File: config.mk
export PLATFORM = asap7
export DESIGN_NAME = parallel_to_i2s
export DESIGN_NICKNAME = d
export VERILOG_FILES = /design/src/rtl/parallel_to_i2s.sv
export SDC_FILE = /design/constraint.sdc
export NUM_CORES = 1
export LEC_CHECK = 0
export BUFFER_PORTS_ARGS = -buffer_cell BUFx2_ASAP7_75t_R
export CORE_UTILIZATION = 62
export CORNER = TC
export DETAILED_ROUTE_END_ITERATION = 6
export GPL_ROUTABILITY_DRIVEN = 0
export GPL_TIMING_DRIVEN = 1
export PLACE_DENSITY = 0.81
export SKIP_LAST_GASP = 1
export SYNTH_ARGS = -nofsm -noshare
export SYNTH_HDL_FRONTEND = slang
export SYNTH_SLANG_ARGS = --single-unit
File: constraint.sdc
# times in ps, capacitances in fF
create_clock -name CLK -period 536 [get_ports CLK]
set_input_delay 107.2 -clock CLK [delete_from_list [all_inputs] [get_ports CLK]]
set_output_delay 107.2 -clock CLK [all_outputs]
set_load 10 [all_outputs]
File: src/rtl/parallel_to_i2s.sv
// Parallel stereo sample to I2S serializer with a one-pair holding buffer.
// Generates BIT_CK/LR_CK from CLK and shifts each slot out MSB first with a one-bit delay.
module parallel_to_i2s #(
    parameter int WIDTH     = 16,
    parameter int SLOT_BITS = 32,
    parameter int CLK_DIV   = 2
) (
    input  logic             CLK,
    input  logic             RESET,
    input  logic [WIDTH-1:0] DATA_L,
    input  logic [WIDTH-1:0] DATA_R,
    input  logic             VALID,
    output logic             READY,
    output logic             BIT_CK,
    output logic             LR_CK,
    output logic             DOUT,
    output logic             FRAME_START,
    output logic             UNDERRUN
);

    localparam int DIV_W = (CLK_DIV > 1) ? $clog2(CLK_DIV) : 1;
    localparam int B_W   = $clog2(SLOT_BITS);

    localparam logic [DIV_W-1:0] DIV_LAST = DIV_W'(CLK_DIV - 1);
    localparam logic [B_W-1:0]   B_LAST   = B_W'(SLOT_BITS - 1);
    localparam logic [B_W-1:0]   B_WIDTH  = B_W'(WIDTH);

    typedef enum logic {
        SLOT_LEFT  = 1'b0,
        SLOT_RIGHT = 1'b1
    } slot_t;

    logic [DIV_W-1:0] div_q, div_d;
    logic             bit_ck_q, bit_ck_d;
    slot_t            slot_q, slot_d;
    logic [B_W-1:0]   bit_idx_q, bit_idx_d;
    logic             dout_q, dout_d;
    logic [WIDTH-1:0] shift_q, shift_d;
    logic             buf_full_q, buf_full_d;
    logic [WIDTH-1:0] buf_l_q, buf_l_d;
    logic [WIDTH-1:0] buf_r_q, buf_r_d;
    logic [WIDTH-1:0] work_l_q, work_l_d;
    logic [WIDTH-1:0] work_r_q, work_r_d;
    logic             ready_q, ready_d;
    logic             frame_start_q, frame_start_d;
    logic             underrun_q, underrun_d;

    logic div_tc;
    logic fall;
    logic accept;
    logic frame_load;

    always_ff @(posedge CLK) begin
        if (RESET) begin
            div_q         <= '0;
            bit_ck_q      <= 1'b0;
            slot_q        <= SLOT_RIGHT;
            bit_idx_q     <= B_LAST;
            dout_q        <= 1'b0;
            shift_q       <= '0;
            buf_full_q    <= 1'b0;
            buf_l_q       <= '0;
            buf_r_q       <= '0;
            work_l_q      <= '0;
            work_r_q      <= '0;
            ready_q       <= 1'b0;
            frame_start_q <= 1'b0;
            underrun_q    <= 1'b0;
        end else begin
            div_q         <= div_d;
            bit_ck_q      <= bit_ck_d;
            slot_q        <= slot_d;
            bit_idx_q     <= bit_idx_d;
            dout_q        <= dout_d;
            shift_q       <= shift_d;
            buf_full_q    <= buf_full_d;
            buf_l_q       <= buf_l_d;
            buf_r_q       <= buf_r_d;
            work_l_q      <= work_l_d;
            work_r_q      <= work_r_d;
            ready_q       <= ready_d;
            frame_start_q <= frame_start_d;
            underrun_q    <= underrun_d;
        end
    end

    always_comb begin
        div_d         = div_q;
        bit_ck_d      = bit_ck_q;
        slot_d        = slot_q;
        bit_idx_d     = bit_idx_q;
        dout_d        = dout_q;
        shift_d       = shift_q;
        buf_full_d    = buf_full_q;
        buf_l_d       = buf_l_q;
        buf_r_d       = buf_r_q;
        work_l_d      = work_l_q;
        work_r_d      = work_r_q;
        frame_start_d = 1'b0;
        underrun_d    = 1'b0;

        div_tc     = (div_q == DIV_LAST);
        fall       = div_tc && bit_ck_q;
        accept     = VALID && ready_q;
        frame_load = fall && (bit_idx_q == B_LAST) && (slot_q == SLOT_RIGHT);

        if (div_tc) begin
            div_d    = '0;
            bit_ck_d = ~bit_ck_q;
        end else begin
            div_d    = div_q + DIV_W'(1);
        end

        // The working pair only changes at a frame load; mid-frame offers go to the buffer.
        if (frame_load) begin
            frame_start_d = 1'b1;
            if (buf_full_q) begin
                work_l_d   = buf_l_q;
                work_r_d   = buf_r_q;
                buf_full_d = 1'b0;
            end else if (accept) begin
                work_l_d   = DATA_L;
                work_r_d   = DATA_R;
            end else begin
                work_l_d   = '0;
                work_r_d   = '0;
                underrun_d = 1'b1;
            end
        end else if (accept) begin
            buf_l_d    = DATA_L;
            buf_r_d    = DATA_R;
            buf_full_d = 1'b1;
        end

        ready_d = ~buf_full_d;

        // Index 0 of each slot is the I2S delay bit; the slot word is staged into the shifter there.
        if (fall) begin
            if (bit_idx_q == B_LAST) begin
                bit_idx_d = '0;
                dout_d    = 1'b0;
                if (slot_q == SLOT_RIGHT) begin
                    slot_d  = SLOT_LEFT;
                    shift_d = work_l_d;
                end else begin
                    slot_d  = SLOT_RIGHT;
                    shift_d = work_r_q;
                end
            end else begin
                bit_idx_d = bit_idx_q + B_W'(1);
                if (bit_idx_d <= B_WIDTH) begin
                    dout_d  = shift_q[WIDTH-1];
                    shift_d = shift_q << 1;
                end else begin
                    dout_d  = 1'b0;
                end
            end
        end
    end

    assign READY       = ready_q;
    assign BIT_CK      = bit_ck_q;
    assign LR_CK       = slot_q;
    assign DOUT        = dout_q;
    assign FRAME_START = frame_start_q;
    assign UNDERRUN    = underrun_q;

endmodule

==> results of run 1 <==
==> final cells by class <==
type / count / area [um2] / area share [%]
Clock buffer: 12 / 0.919 / 1.38
Sequential cell: 92 / 26.8 / 40.2
Inverter: 57 / 2.51 / 3.76
Timing Repair Buffer: 46 / 3.56 / 5.34
Multi-Input combinational cell: 275 / 30.4 / 45.6
Tap cell: 74 / 2.16 / 3.24
Clock inverter: 4 / 0.292 / 0.437
==> worst min-delay path: stages (launching register included) <==
cell	delay [ps]
DFFHQNx1	62
OAI21x1	10
AO32x1	19
==> registers in the layout, summed over array words and instances (netlist names), 5 cells and up <==
signal / cells
buf_r_q: 16
bit_idx_q: 5
shift_q: 16
buf_l_q: 16
work_r_q: 16
work_l_q: 15
==> power groups by stage <==
stage / registers [mW] / clock network, mW / logic [mW]
2_1_floorplan: 0.242 / 0 / 0.0788
3_3_place_gp: 0.244 / 0 / 0.0844
3_5_place_dp: 0.244 / 0 / 0.0854
4_1_cts: 0.234 / 0.0941 / 0.0858
5_1_grt: 0.235 / 0.101 / 0.0906
6_report: 0.234 / 0.0944 / 0.0861
==> cell usage in the layout, fill, tap and decap left out <==
cell type,Yosys,routed
DFFHQNx1,92,92
INVx1,57,56
BUFx2,35,51
NAND2x1,38,38
AO21x1,37,37
AND3x1,32,32
OA211x2,32,32
AO221x1,31,31
OR3x1,19,19
AO32x1,17,17
OAI21x1,17,17
AOI21x1,17,17
AOI221x1,15,15
AND2x2,5,5
NOR2x1,4,4
INVx3,0,4
BUFx3,9,4
OR4x1,3,3
OR2x2,2,2
XNOR2x2,2,2
OA21x2,2,2
BUFx6f,4,2
INVx2,0,1
NOR3x1,1,1
XOR2x2,1,1
BUFx4f,0,1
==> through the flow <==
stage	setup slack, ps	power [mW]	hold WS [ps]	utilization (%)	instance area (um2)
2_1_floorplan	241	0.321	63.6	-	63.6
4_1_cts	152	0.414	63.4	66.1	66.7
5_1_grt	133	0.426	55.7	66.1	66.7
3_3_place_gp	164	0.328	65.2	64.9	65.4
3_5_place_dp	159	0.329	65.1	64.9	65.4
6_report	136	0.415	63.4	66.1	66.7
==> worst max-delay path by stage <==
stage	start	depth (start not counted)	end
floorplan	RESET	6	shift_q[10]
global placement	bit_idx_q[0]	6	buf_l_q[2]
detailed placement	bit_idx_q[0]	6	buf_l_q[0]
CTS	bit_idx_q[0]	6	buf_l_q[1]
global route	bit_idx_q[0]	6	buf_r_q[14]
finish	bit_idx_q[0]	6	buf_l_q[3]
==> kinds of logic (layout without fill, tap and decap cells) <==
family,count (synthesis),count (layout)
xor gates and xnor gates,3,3
and+or+nand+nor,104,104
AOI/OAI and AO/OA,168,168
DFF,92,92
buffers and inverters,105,119
==> layer usage <==
layer / vias up / global-route usage (%) / part of all wire, %
M1: 1716 / - / -
M2: 2363 / 22.7 / 40
M3: 230 / 18.8 / 48
M4: 35 / 3.52 / 8.6
M5: 0 / 2.42 / 2.6
M6: 0 / 0 / 0
M7: - / 0 / 0
==> metrics.yaml, run 1 <==
power_and_ir_drop:
  p_int_mw: 0.289
  power_frac_clock_pct: 22.8
  ir_drop_v: 0.00200
  switching_share_pct: 30.2
  p_per_area_nw_per_um2: 6220
  switchingPower_mw: 0.125
  p_comb_share_pct: 20.7
  total_leakage_power_nw: 55.6
  seqPwrFrac_pct: 56.5
status:
  run_status: "completed"
sta:
  rsz0062_at_grt: "false"
  hold_viol_final: 0
  drv_slew: 0
  finalCritPeriodShare_pct: 74.7
  max_freq_mhz: 2500
  slew_headroom_pct: 33.2
  setup_tns_ps: 0
  min_period_ps: 400
  fin_skew_ps: 7.85
  setup_viol: 0
  worst_slew_pin_slew_ps: 214
routing:
  via_per_inst: 7.76
  dr.first_iter.drc_count: 171
  detail_route.wirelength.m2_um: 451
  ant_nets: 0
  drc: 0
  dr_wl_m3_um: 540
  wl_m4_um: 96
  firstDrtPassIters: 4
  drt_wl_total_um: 1120
  num_vias: 4344
  post_drt_wl_per_cell_um: 1.99
floorplan:
  die_area_um2: 147
  row_count: 37
  core_region_area_um2: 101
  fp.dieH_um: 12.1
  start_util_pct: 63.1
  ios: 41
  die_x_um: 12.1
global_routing:
  grt_max_degree: 68
  grt_pass1_vias: 4139
  grt-ovfl-total: 0
  grt_pass1_wl_um: 1910
  grt.total_usage_pct: 9.68
synthesis:
  synthTopCellsByArea: "DFFHQNx1, AO221x1, OA211x2"
  synth_cells: 472
  synth_fp_nets: 507
  synth_common_cells: "DFFHQNx1, INVx1, NAND2x1"
  syn-cell-area_um2: 63.6
  yosys.area_share.xor_xnor_pct: 0.756
  synth_compound_area_share_pct: 32.5
  synth_top_area_share_pct: 42.2
  yosysWarnings: 1
  yosys.area_share.adder_pct: 0
  avgSynthCellArea_um2: 0.135
  yosys_register_bits: 92
  synth_most_common_cell: "DFFHQNx1"
  synth_comb_area_leader: "compound AO/OA/AOI/OAI gates"
  post_synth_num_cell_types: 23
  yosys_most_used_dff: "DFFHQNx1"
  synth-simple-area-share_pct: 14.5
  seq_area_frac_synth_pct: 42.2
  async_flop_share_pct: 0
  synth_area_leader_cell: "DFFHQNx1"
worst_setup_path:
  worstPathRequired_ps: 591
  rrSetupSlack_ps: 136
  cp_max_fo: 67
  cp-start-kind: "flop"
  r2r_start: "bit_idx_q[0]"
  worstPathCellList: "OR4x1, OR4x1, BUFx6f, NAND2x1, BUFx3, OA211x2"
  r2r_cells: 6
  critPathTopFamily: "simple AND/OR/NAND/NOR gates"
  cp_common_cell: "OR4x1"
  critPathArrivalTime_ps: 455
  cp.buffers_inverters: 2
  path_class: "reg2reg"
  crit_path_end_kind: "flop"
  critPathSlowestCell: "DFFHQNx1"
  r2r-end: "buf_l_q[3]"
  max_stage_delay_ps: 74
place:
  port_buffers: 40
  place_inst: 544
  dpl.hpwl_um: 702
final_layout:
  stdcell_count: 560
  drive_gt1_share_pct: 22.0
  layout.nets: 516
  syn_to_final_growth_pct: 4.74
  insertedDiodeCount: 0
  fill_cells: 545
job:
  maxCapViolations: 0
clock_network:
  clk_latency_ps: 70
  hold_buffers: 0
  cts_tree: "done"
  htreeDepth: 3
  cts_buffers: 9
  clock_path_buffers: 2
  clkTransAtPathRegs_ps: 46
  cts_root_buf: "BUFx2"
  post-cts-setup-buffer-count: 0
  cts_resized: 0
  cts.sinks: 92
hold_path:
  min_path_cells: 2
  whs_endpoint: "shift_q[1]"
  min-delay-start: "shift_q[0]"
  hp-class: "reg2reg"
(Power assumes the default switching activity.)
==> run 2, diff against run 1 <==
- ABC_AREA: not set -> 1
- CORE_UTILIZATION: 62 -> 55
- PLACE_DENSITY: 0.81 -> 0.76
- clock period: 536 -> 365 ps (I/O delays scaled with it)
==> run 2 against run 1 <==
  * Combinational power grew 60%
  * Via count rose by 7.1%
  * Wire length rose by 11%
  * Synthesized cell count up 20%
  * Global-route usage down 0.83 points
  * Clock skew fell by 3.5 ps
  * Sequential share of layout area is 4.8 points lower
==> metrics.yaml, run 2 <==
worst_setup_path:
  crit_path_end_kind: "flop"
  max_stage_delay_ps: 73  # about the same
  critPathTopFamily: "simple AND/OR/NAND/NOR gates"
  rrSetupSlack_ps: 50  # -86 ps
  r2r_cells: 8  # +2
  worstPathCellList: "NOR2x1, NAND2x2, NOR2x2, NAND2x2, NOR2x2, BUFx3, INVx4, OA211x2"
  r2r_start: "bit_idx_q[0]"
  critPathArrivalTime_ps: 370  # -86 ps
  r2r-end: "buf_full_q"
  cp.buffers_inverters: 2  # unchanged
  path_class: "reg2reg"
  critPathSlowestCell: "DFFHQNx1"
  cp_num_cells: 8  # +2
  cp-start-kind: "flop"
  worstPathRequired_ps: 419  # -172 ps
  cp_max_fo: 29  # -57%
final_layout:
  drive_gt1_share_pct: 31.4  # +9.4 points
  insertedDiodeCount: 0  # unchanged
  final_common_cell: "DFFHQNx1"
  seq_area_um2: 27.1  # +1.1%
  fill_cells: 692  # +27%
  multi_input_area_um2: 37.0  # +22%
  layout.nets: 622  # +21%
  most-common-layout-cells: "DFFHQNx1, OA21x2, INVx1"
  syn_to_final_growth_pct: 6.68
global_routing:
  grt_pass1_wl_um: 2020  # +5.6%
  grt.total_usage_pct: 8.85  # -0.83 points
  grt_pass1_vias: 4242  # +2.5%
  grt_max_degree: 53  # -22%
  grt-ovfl-total: 0  # unchanged
synthesis:
  synth_common_cells: "DFFHQNx1, OA21x2, INVx1"
  synth-simple-area-share_pct: 15.9  # +1.5 points
  synth_top_area_share_pct: 37.8  # -4.4 points
  async_flop_share_pct: 0  # unchanged
  yosys_register_bits: 93  # +1.1%
  yosysWarnings: 1  # unchanged
  seq_area_frac_synth_pct: 37.8  # -4.4 points
  avgSynthCellArea_um2: 0.127  # -5.9%
  synth_cells: 566  # +20%
  synthTopCellsByArea: "DFFHQNx1, OA21x2, AOI21x1"
  post_synth_num_cell_types: 29  # +26%
  synth_compound_area_share_pct: 35.3  # +2.8 points
  yosys.area_share.adder_pct: 0  # unchanged
  syn-cell-area_um2: 71.8  # +13%
  synth_comb_area_leader: "compound AO/OA/AOI/OAI gates"
  synth_area_leader_cell: "DFFHQNx1"
  synth_most_common_cell: "DFFHQNx1"
  yosys.area_share.xor_xnor_pct: 0.223  # -0.53 points
  yosys_most_used_dff: "DFFHQNx1"
  synth_fp_nets: 601  # +19%
routing:
  dr.first_iter.drc_count: 126  # -26%
  drc: 0  # unchanged
  drt_wl_total_um: 1240  # +11%
  ant_nets: 0  # unchanged
  via_per_inst: 6.88  # -11%
  dr_wl_m3_um: 601  # +11%
  detail_route.wirelength.m2_um: 507  # +12%
  post_drt_wl_per_cell_um: 1.83  # -8.3%
  wl_m4_um: 94  # -2.1%
  firstDrtPassIters: 3  # -1
  num_vias: 4653  # +7.1%
sta:
  worst_slew_pin_slew_ps: 191  # -22.5 ps
  fin_skew_ps: 4.33  # -3.52 ps
  hold_viol_final: 0  # unchanged
  rsz0062_at_grt: "false"
  setup_tns_ps: 0  # unchanged
  finalCritPeriodShare_pct: 86.4  # +12 points
  setup_viol: 0  # unchanged
  min_period_ps: 315  # -85.1 ps
  max_freq_mhz: 3170  # +27%
  drv_slew: 0  # unchanged
  slew_headroom_pct: 40.2  # +7.0 points
clock_network:
  post-cts-setup-buffer-count: 0  # unchanged
  cts_tree: "done"
  clk_latency_ps: 66  # -3 ps
  clock_path_buffers: 2  # unchanged
  cts_root_buf: "BUFx4"
  hold_buffers: 0  # unchanged
  cts_resized: 0  # unchanged
  cts.sinks: 93  # +1.1%
  clkTransAtPathRegs_ps: 28  # -18 ps
  cts_buffers: 9  # unchanged
  htreeDepth: 3  # unchanged
floorplan:
  row_count: 42  # +14%
  ios: 41  # unchanged
  core_region_area_um2: 129  # +28%
  fp.dieH_um: 13.4  # +11%
  die_area_um2: 180  # +22%
  start_util_pct: 55.6  # -7.5 points
  die_x_um: 13.4  # +11%
hold_path:
  min-delay-start: "DATA_L[4]"
  hp-class: "in2reg"
  whs_endpoint: "buf_l_q[4]"
  min_path_cells: 3  # +1
status:
  run_status: "completed"
power_and_ir_drop:
  ir_drop_v: 0.00344  # +72%
  total_leakage_power_nw: 68.7  # +24%
  p_per_area_nw_per_um2: 8680  # +39%
  power_mw: 0.664  # +60%
job:
  maxCapViolations: 0  # unchanged
place:
  dpl.hpwl_um: 868  # +24%
  port_buffers: 40  # unchanged
-- run 2: cell families after synthesis --
logic type,after synthesis
compound gates,232
buf+inv,129
simple gates,111
flops,93
xor+xnor,1
-- run 2: per-stage QoR --
step	hold WS (ps)	instance area [um2]	setup slack, ps	instances	util, %
2_1_floorplan	62.9	71.8	57.3	566	-
3_3_place_gp	64.2	74.6	54.9	660	57.8
3_5_place_dp	64.8	74.6	49.5	660	57.8
4_1_cts	27.7	76.6	49.3	676	59.3
5_1_grt	25.4	76.6	34.9	676	59.3
6_report	29.5	76.6	49.7	676	59.3
-- run 2: where the power goes --
part / switching [mW] / internal, mW
clock network: 0.101 / 0.0948
registers: 0.00746 / 0.323
logic: 0.0825 / 0.0551
total: 0.191 / 0.473
-- run 2: area by class of cell --
type / instances / share of cell area [%]
sequential: 93 / 35.4
clock buffer: 15 / 2.46
multi-input combinational: 344 / 48.3
clock inverter: 1 / 0.0952
inverter: 85 / 5.01
tap: 84 / 3.20
timing repair buffer: 54 / 5.56
-- run 2: worst min-delay path: stages --
cell     delay [ps]
BUFx2            17
NAND2x1          12
AOI21x1          10
-- run 2: how the worst max path moves through the flow --
stage / startpoint / end / slack, ps
detailed placement: bit_idx_q[0] / buf_full_q / 50
floorplan: BIT_CK / work_r_q[10] / 57
CTS: bit_idx_q[0] / buf_full_q / 49
global placement: bit_idx_q[0] / buf_full_q / 55
global route: bit_idx_q[0] / buf_full_q / 35
finish: bit_idx_q[0] / buf_full_q / 50
-- run 2: metal layers --
layer	GRT usage (%)	part of all wire, %	vias to the layer above
M6	0	0	0
M1	-	-	1899
M2	21.1	41	2521
M7	0	0	-
M3	16.7	49	199
M5	2.78	2.7	0
M4	2.84	7.6	34
==> run 3, diff against run 2 <==
- CORE_UTILIZATION: 55 -> 50
- PLACE_DENSITY: 0.76 -> 0.7
- SLEW_MARGIN: not set -> 20
==> run 3 against run 2 <==
  * Die area up 8.5%
  * Wire length decreased by 2.2%
  * First-iteration DRC count is 26% lower
  * Critical path type is now reg2out
  * Sequential power is essentially flat
  * Sequential share of layout area down 0.081 points
  * Combinational power barely moved
  * Total power decreased by 0.28%
==> metrics.yaml, run 3 (synthesized netlist as in run 2, its figures left out) <==
status:
  run_status: "completed"
routing:
  dr_wl_m3_um: 595  # -1.0%
  post_drt_wl_per_cell_um: 1.78  # -2.9%
  dr.first_iter.drc_count: 93  # -26%
  drt_wl_total_um: 1210  # -2.2%
  drc: 0  # unchanged
  via_per_inst: 6.65  # -3.4%
  num_vias: 4527  # -2.7%
  top_layer: "M5"
  detail_route.wirelength.m2_um: 521  # +2.8%
  ant_nets: 0  # unchanged
  wl_m4_um: 58  # -38%
  firstDrtPassIters: 4  # +1
worst_setup_path:
  worstPathCellList: "INVx2, BUFx2"
  max_stage_delay_ps: 74  # about the same
  r2r_cells: 8  # unchanged
  path_class: "reg2out"
  cp-start-kind: "flop"
  r2r-end: "buf_r_q[6]"
  critPathArrivalTime_ps: 268  # -101 ps
  critPathSlowestCell: "DFFHQNx2"
  rrSetupSlack_ps: 46  # -4 ps
  cp_max_fo: 23  # -21%
  worstPathRequired_ps: 292  # -127 ps
  r2r_start: "bit_idx_q[0]"
  cp_num_cells: 2  # -6
  crit_end: "LR_CK"
  crit_start: "LR_CK"
  cp.buffers_inverters: 2  # unchanged
  crit_path_end_kind: "output pin"
  critPathTopFamily: "buffers and inverters"
power_and_ir_drop:
  power_mw: 0.663  # -0.28%
  p_per_area_nw_per_um2: 8630  # -0.50%
  total_leakage_power_nw: 68.8  # +0.18%
  ir_drop_v: 0.00221  # -36%
sta:
  hold_viol_final: 0  # unchanged
  rsz0062_at_grt: "false"
  fin_skew_ps: 4.31  # -0.0236 ps
  max_freq_mhz: 2930  # -7.6%
  setup_viol: 0  # unchanged
  setup_tns_ps: 0  # unchanged
  finalCritPeriodShare_pct: 93.5  # +7.1 points
  slew_headroom_pct: 54.0  # +14 points
  worst_slew_pin_slew_ps: 147  # -44.0 ps
  min_period_ps: 341  # +26.0 ps
  drv_slew: 0  # unchanged
place:
  placed_area_um2: 74.8  # +0.27%
  dpl.hpwl_um: 844  # -2.8%
  port_buffers: 40  # unchanged
final_layout:
  insertedDiodeCount: 0  # unchanged
  final_area_um2: 76.8  # +0.23%
  drive_gt1_share_pct: 31.5  # +0.12 points
  syn_to_final_growth_pct: 6.93
  utilization_pct: 54.1  # -5.1 points
  final_common_cell: "DFFHQNx1"
  layout.nets: 623  # +0.16%
  most-common-layout-cells: "DFFHQNx1, OA21x2, INVx1"
floorplan:
  start_util_pct: 50.6  # -4.9 points
  ios: 41  # unchanged
  fp.dieH_um: 14.0  # +4.1%
  core_region_area_um2: 142  # +9.7%
  die_x_um: 14.0  # +4.1%
  row_count: 44  # +4.8%
  die_area_um2: 195  # +8.5%
clock_network:
  clkTransAtPathRegs_ps: 29  # about the same
  cts_resized: 0  # unchanged
  cts_root_buf: "BUFx4"
  post-cts-setup-buffer-count: 0  # unchanged
  cts_buffers: 9  # unchanged
  clock_path_buffers: 2  # unchanged
  htreeDepth: 3  # unchanged
  cts.sinks: 93  # unchanged
  cts_tree: "done"
  hold_buffers: 0  # unchanged
  clk_latency_ps: 66  # about the same
global_routing:
  grt.total_usage_pct: 7.94  # -0.91 points
  grt_pass1_wl_um: 2000  # -1.1%
  grt-ovfl-total: 0  # unchanged
  grt_pass1_vias: 4299  # +1.3%
  grt_max_degree: 42  # -21%
hold_path:
  hp-class: "in2reg"
job:
  maxCapViolations: 0  # unchanged
-- run 3: cell count changes in the layout (fill, tap and decap cells not counted), sizes merged --
cell	previous run	this run
INV	86	88
BUF	69	68
-- run 3: worst min-delay path by stage --
stage               startpoint           to  slack [ps]  cells after the start
CTS                 DATA_L[12]  buf_l_q[12]          29                      3
global route        DATA_L[12]  buf_l_q[12]          27                      3
detailed placement  shift_q[6]   shift_q[6]          66                      2
global placement         div_q        div_q          65                      2
finish              DATA_L[12]  buf_l_q[12]          31                      3
floorplan                div_q        div_q          63                      2
-- run 3: area by class of cell --
cell class	instances	area [um2]
repair buffers	55	4.34
inverters	85	3.83
multi-input cells	344	37.0
well taps	88	2.57
flip-flops and latches	93	27.1
clock inverters	3	0.277
fillers	760	65.0
clock buffers	13	1.65
-- run 3: worst register-to-register path, stage delays in order (launching register included) --
cell      delay [ps]
DFFHQNx1          74
NOR2x1            27
NAND2x2           29
NOR2x2            22
NAND2x2           19
NOR2x2            16
NOR2x2            40
BUFx6f            42
OA21x2            39
-- run 3: power by group --
part           switching [mW]  internal, mW
clock network           0.106        0.0884
logic                  0.0829        0.0549
registers             0.00739         0.323
total                   0.196         0.466
-- run 3: through the flow --
step	instances	worst slack, ps	hold slack (ps)
6_report	681	23.7	31.0
5_1_grt	681	11.0	26.6
3_5_place_dp	665	49.4	66.0
4_1_cts	681	19.8	29.3
3_3_place_gp	665	53.4	65.1
2_1_floorplan	566	57.3	62.9
-- run 3: layer usage --
layer | global-route usage [%] | vias up
M7 | 0 | -
M6 | 0 | 0
M5 | 2.58 | 0
M4 | 2.10 | 34
M3 | 15.5 | 133
M2 | 18.5 | 2458
M1 | - | 1902
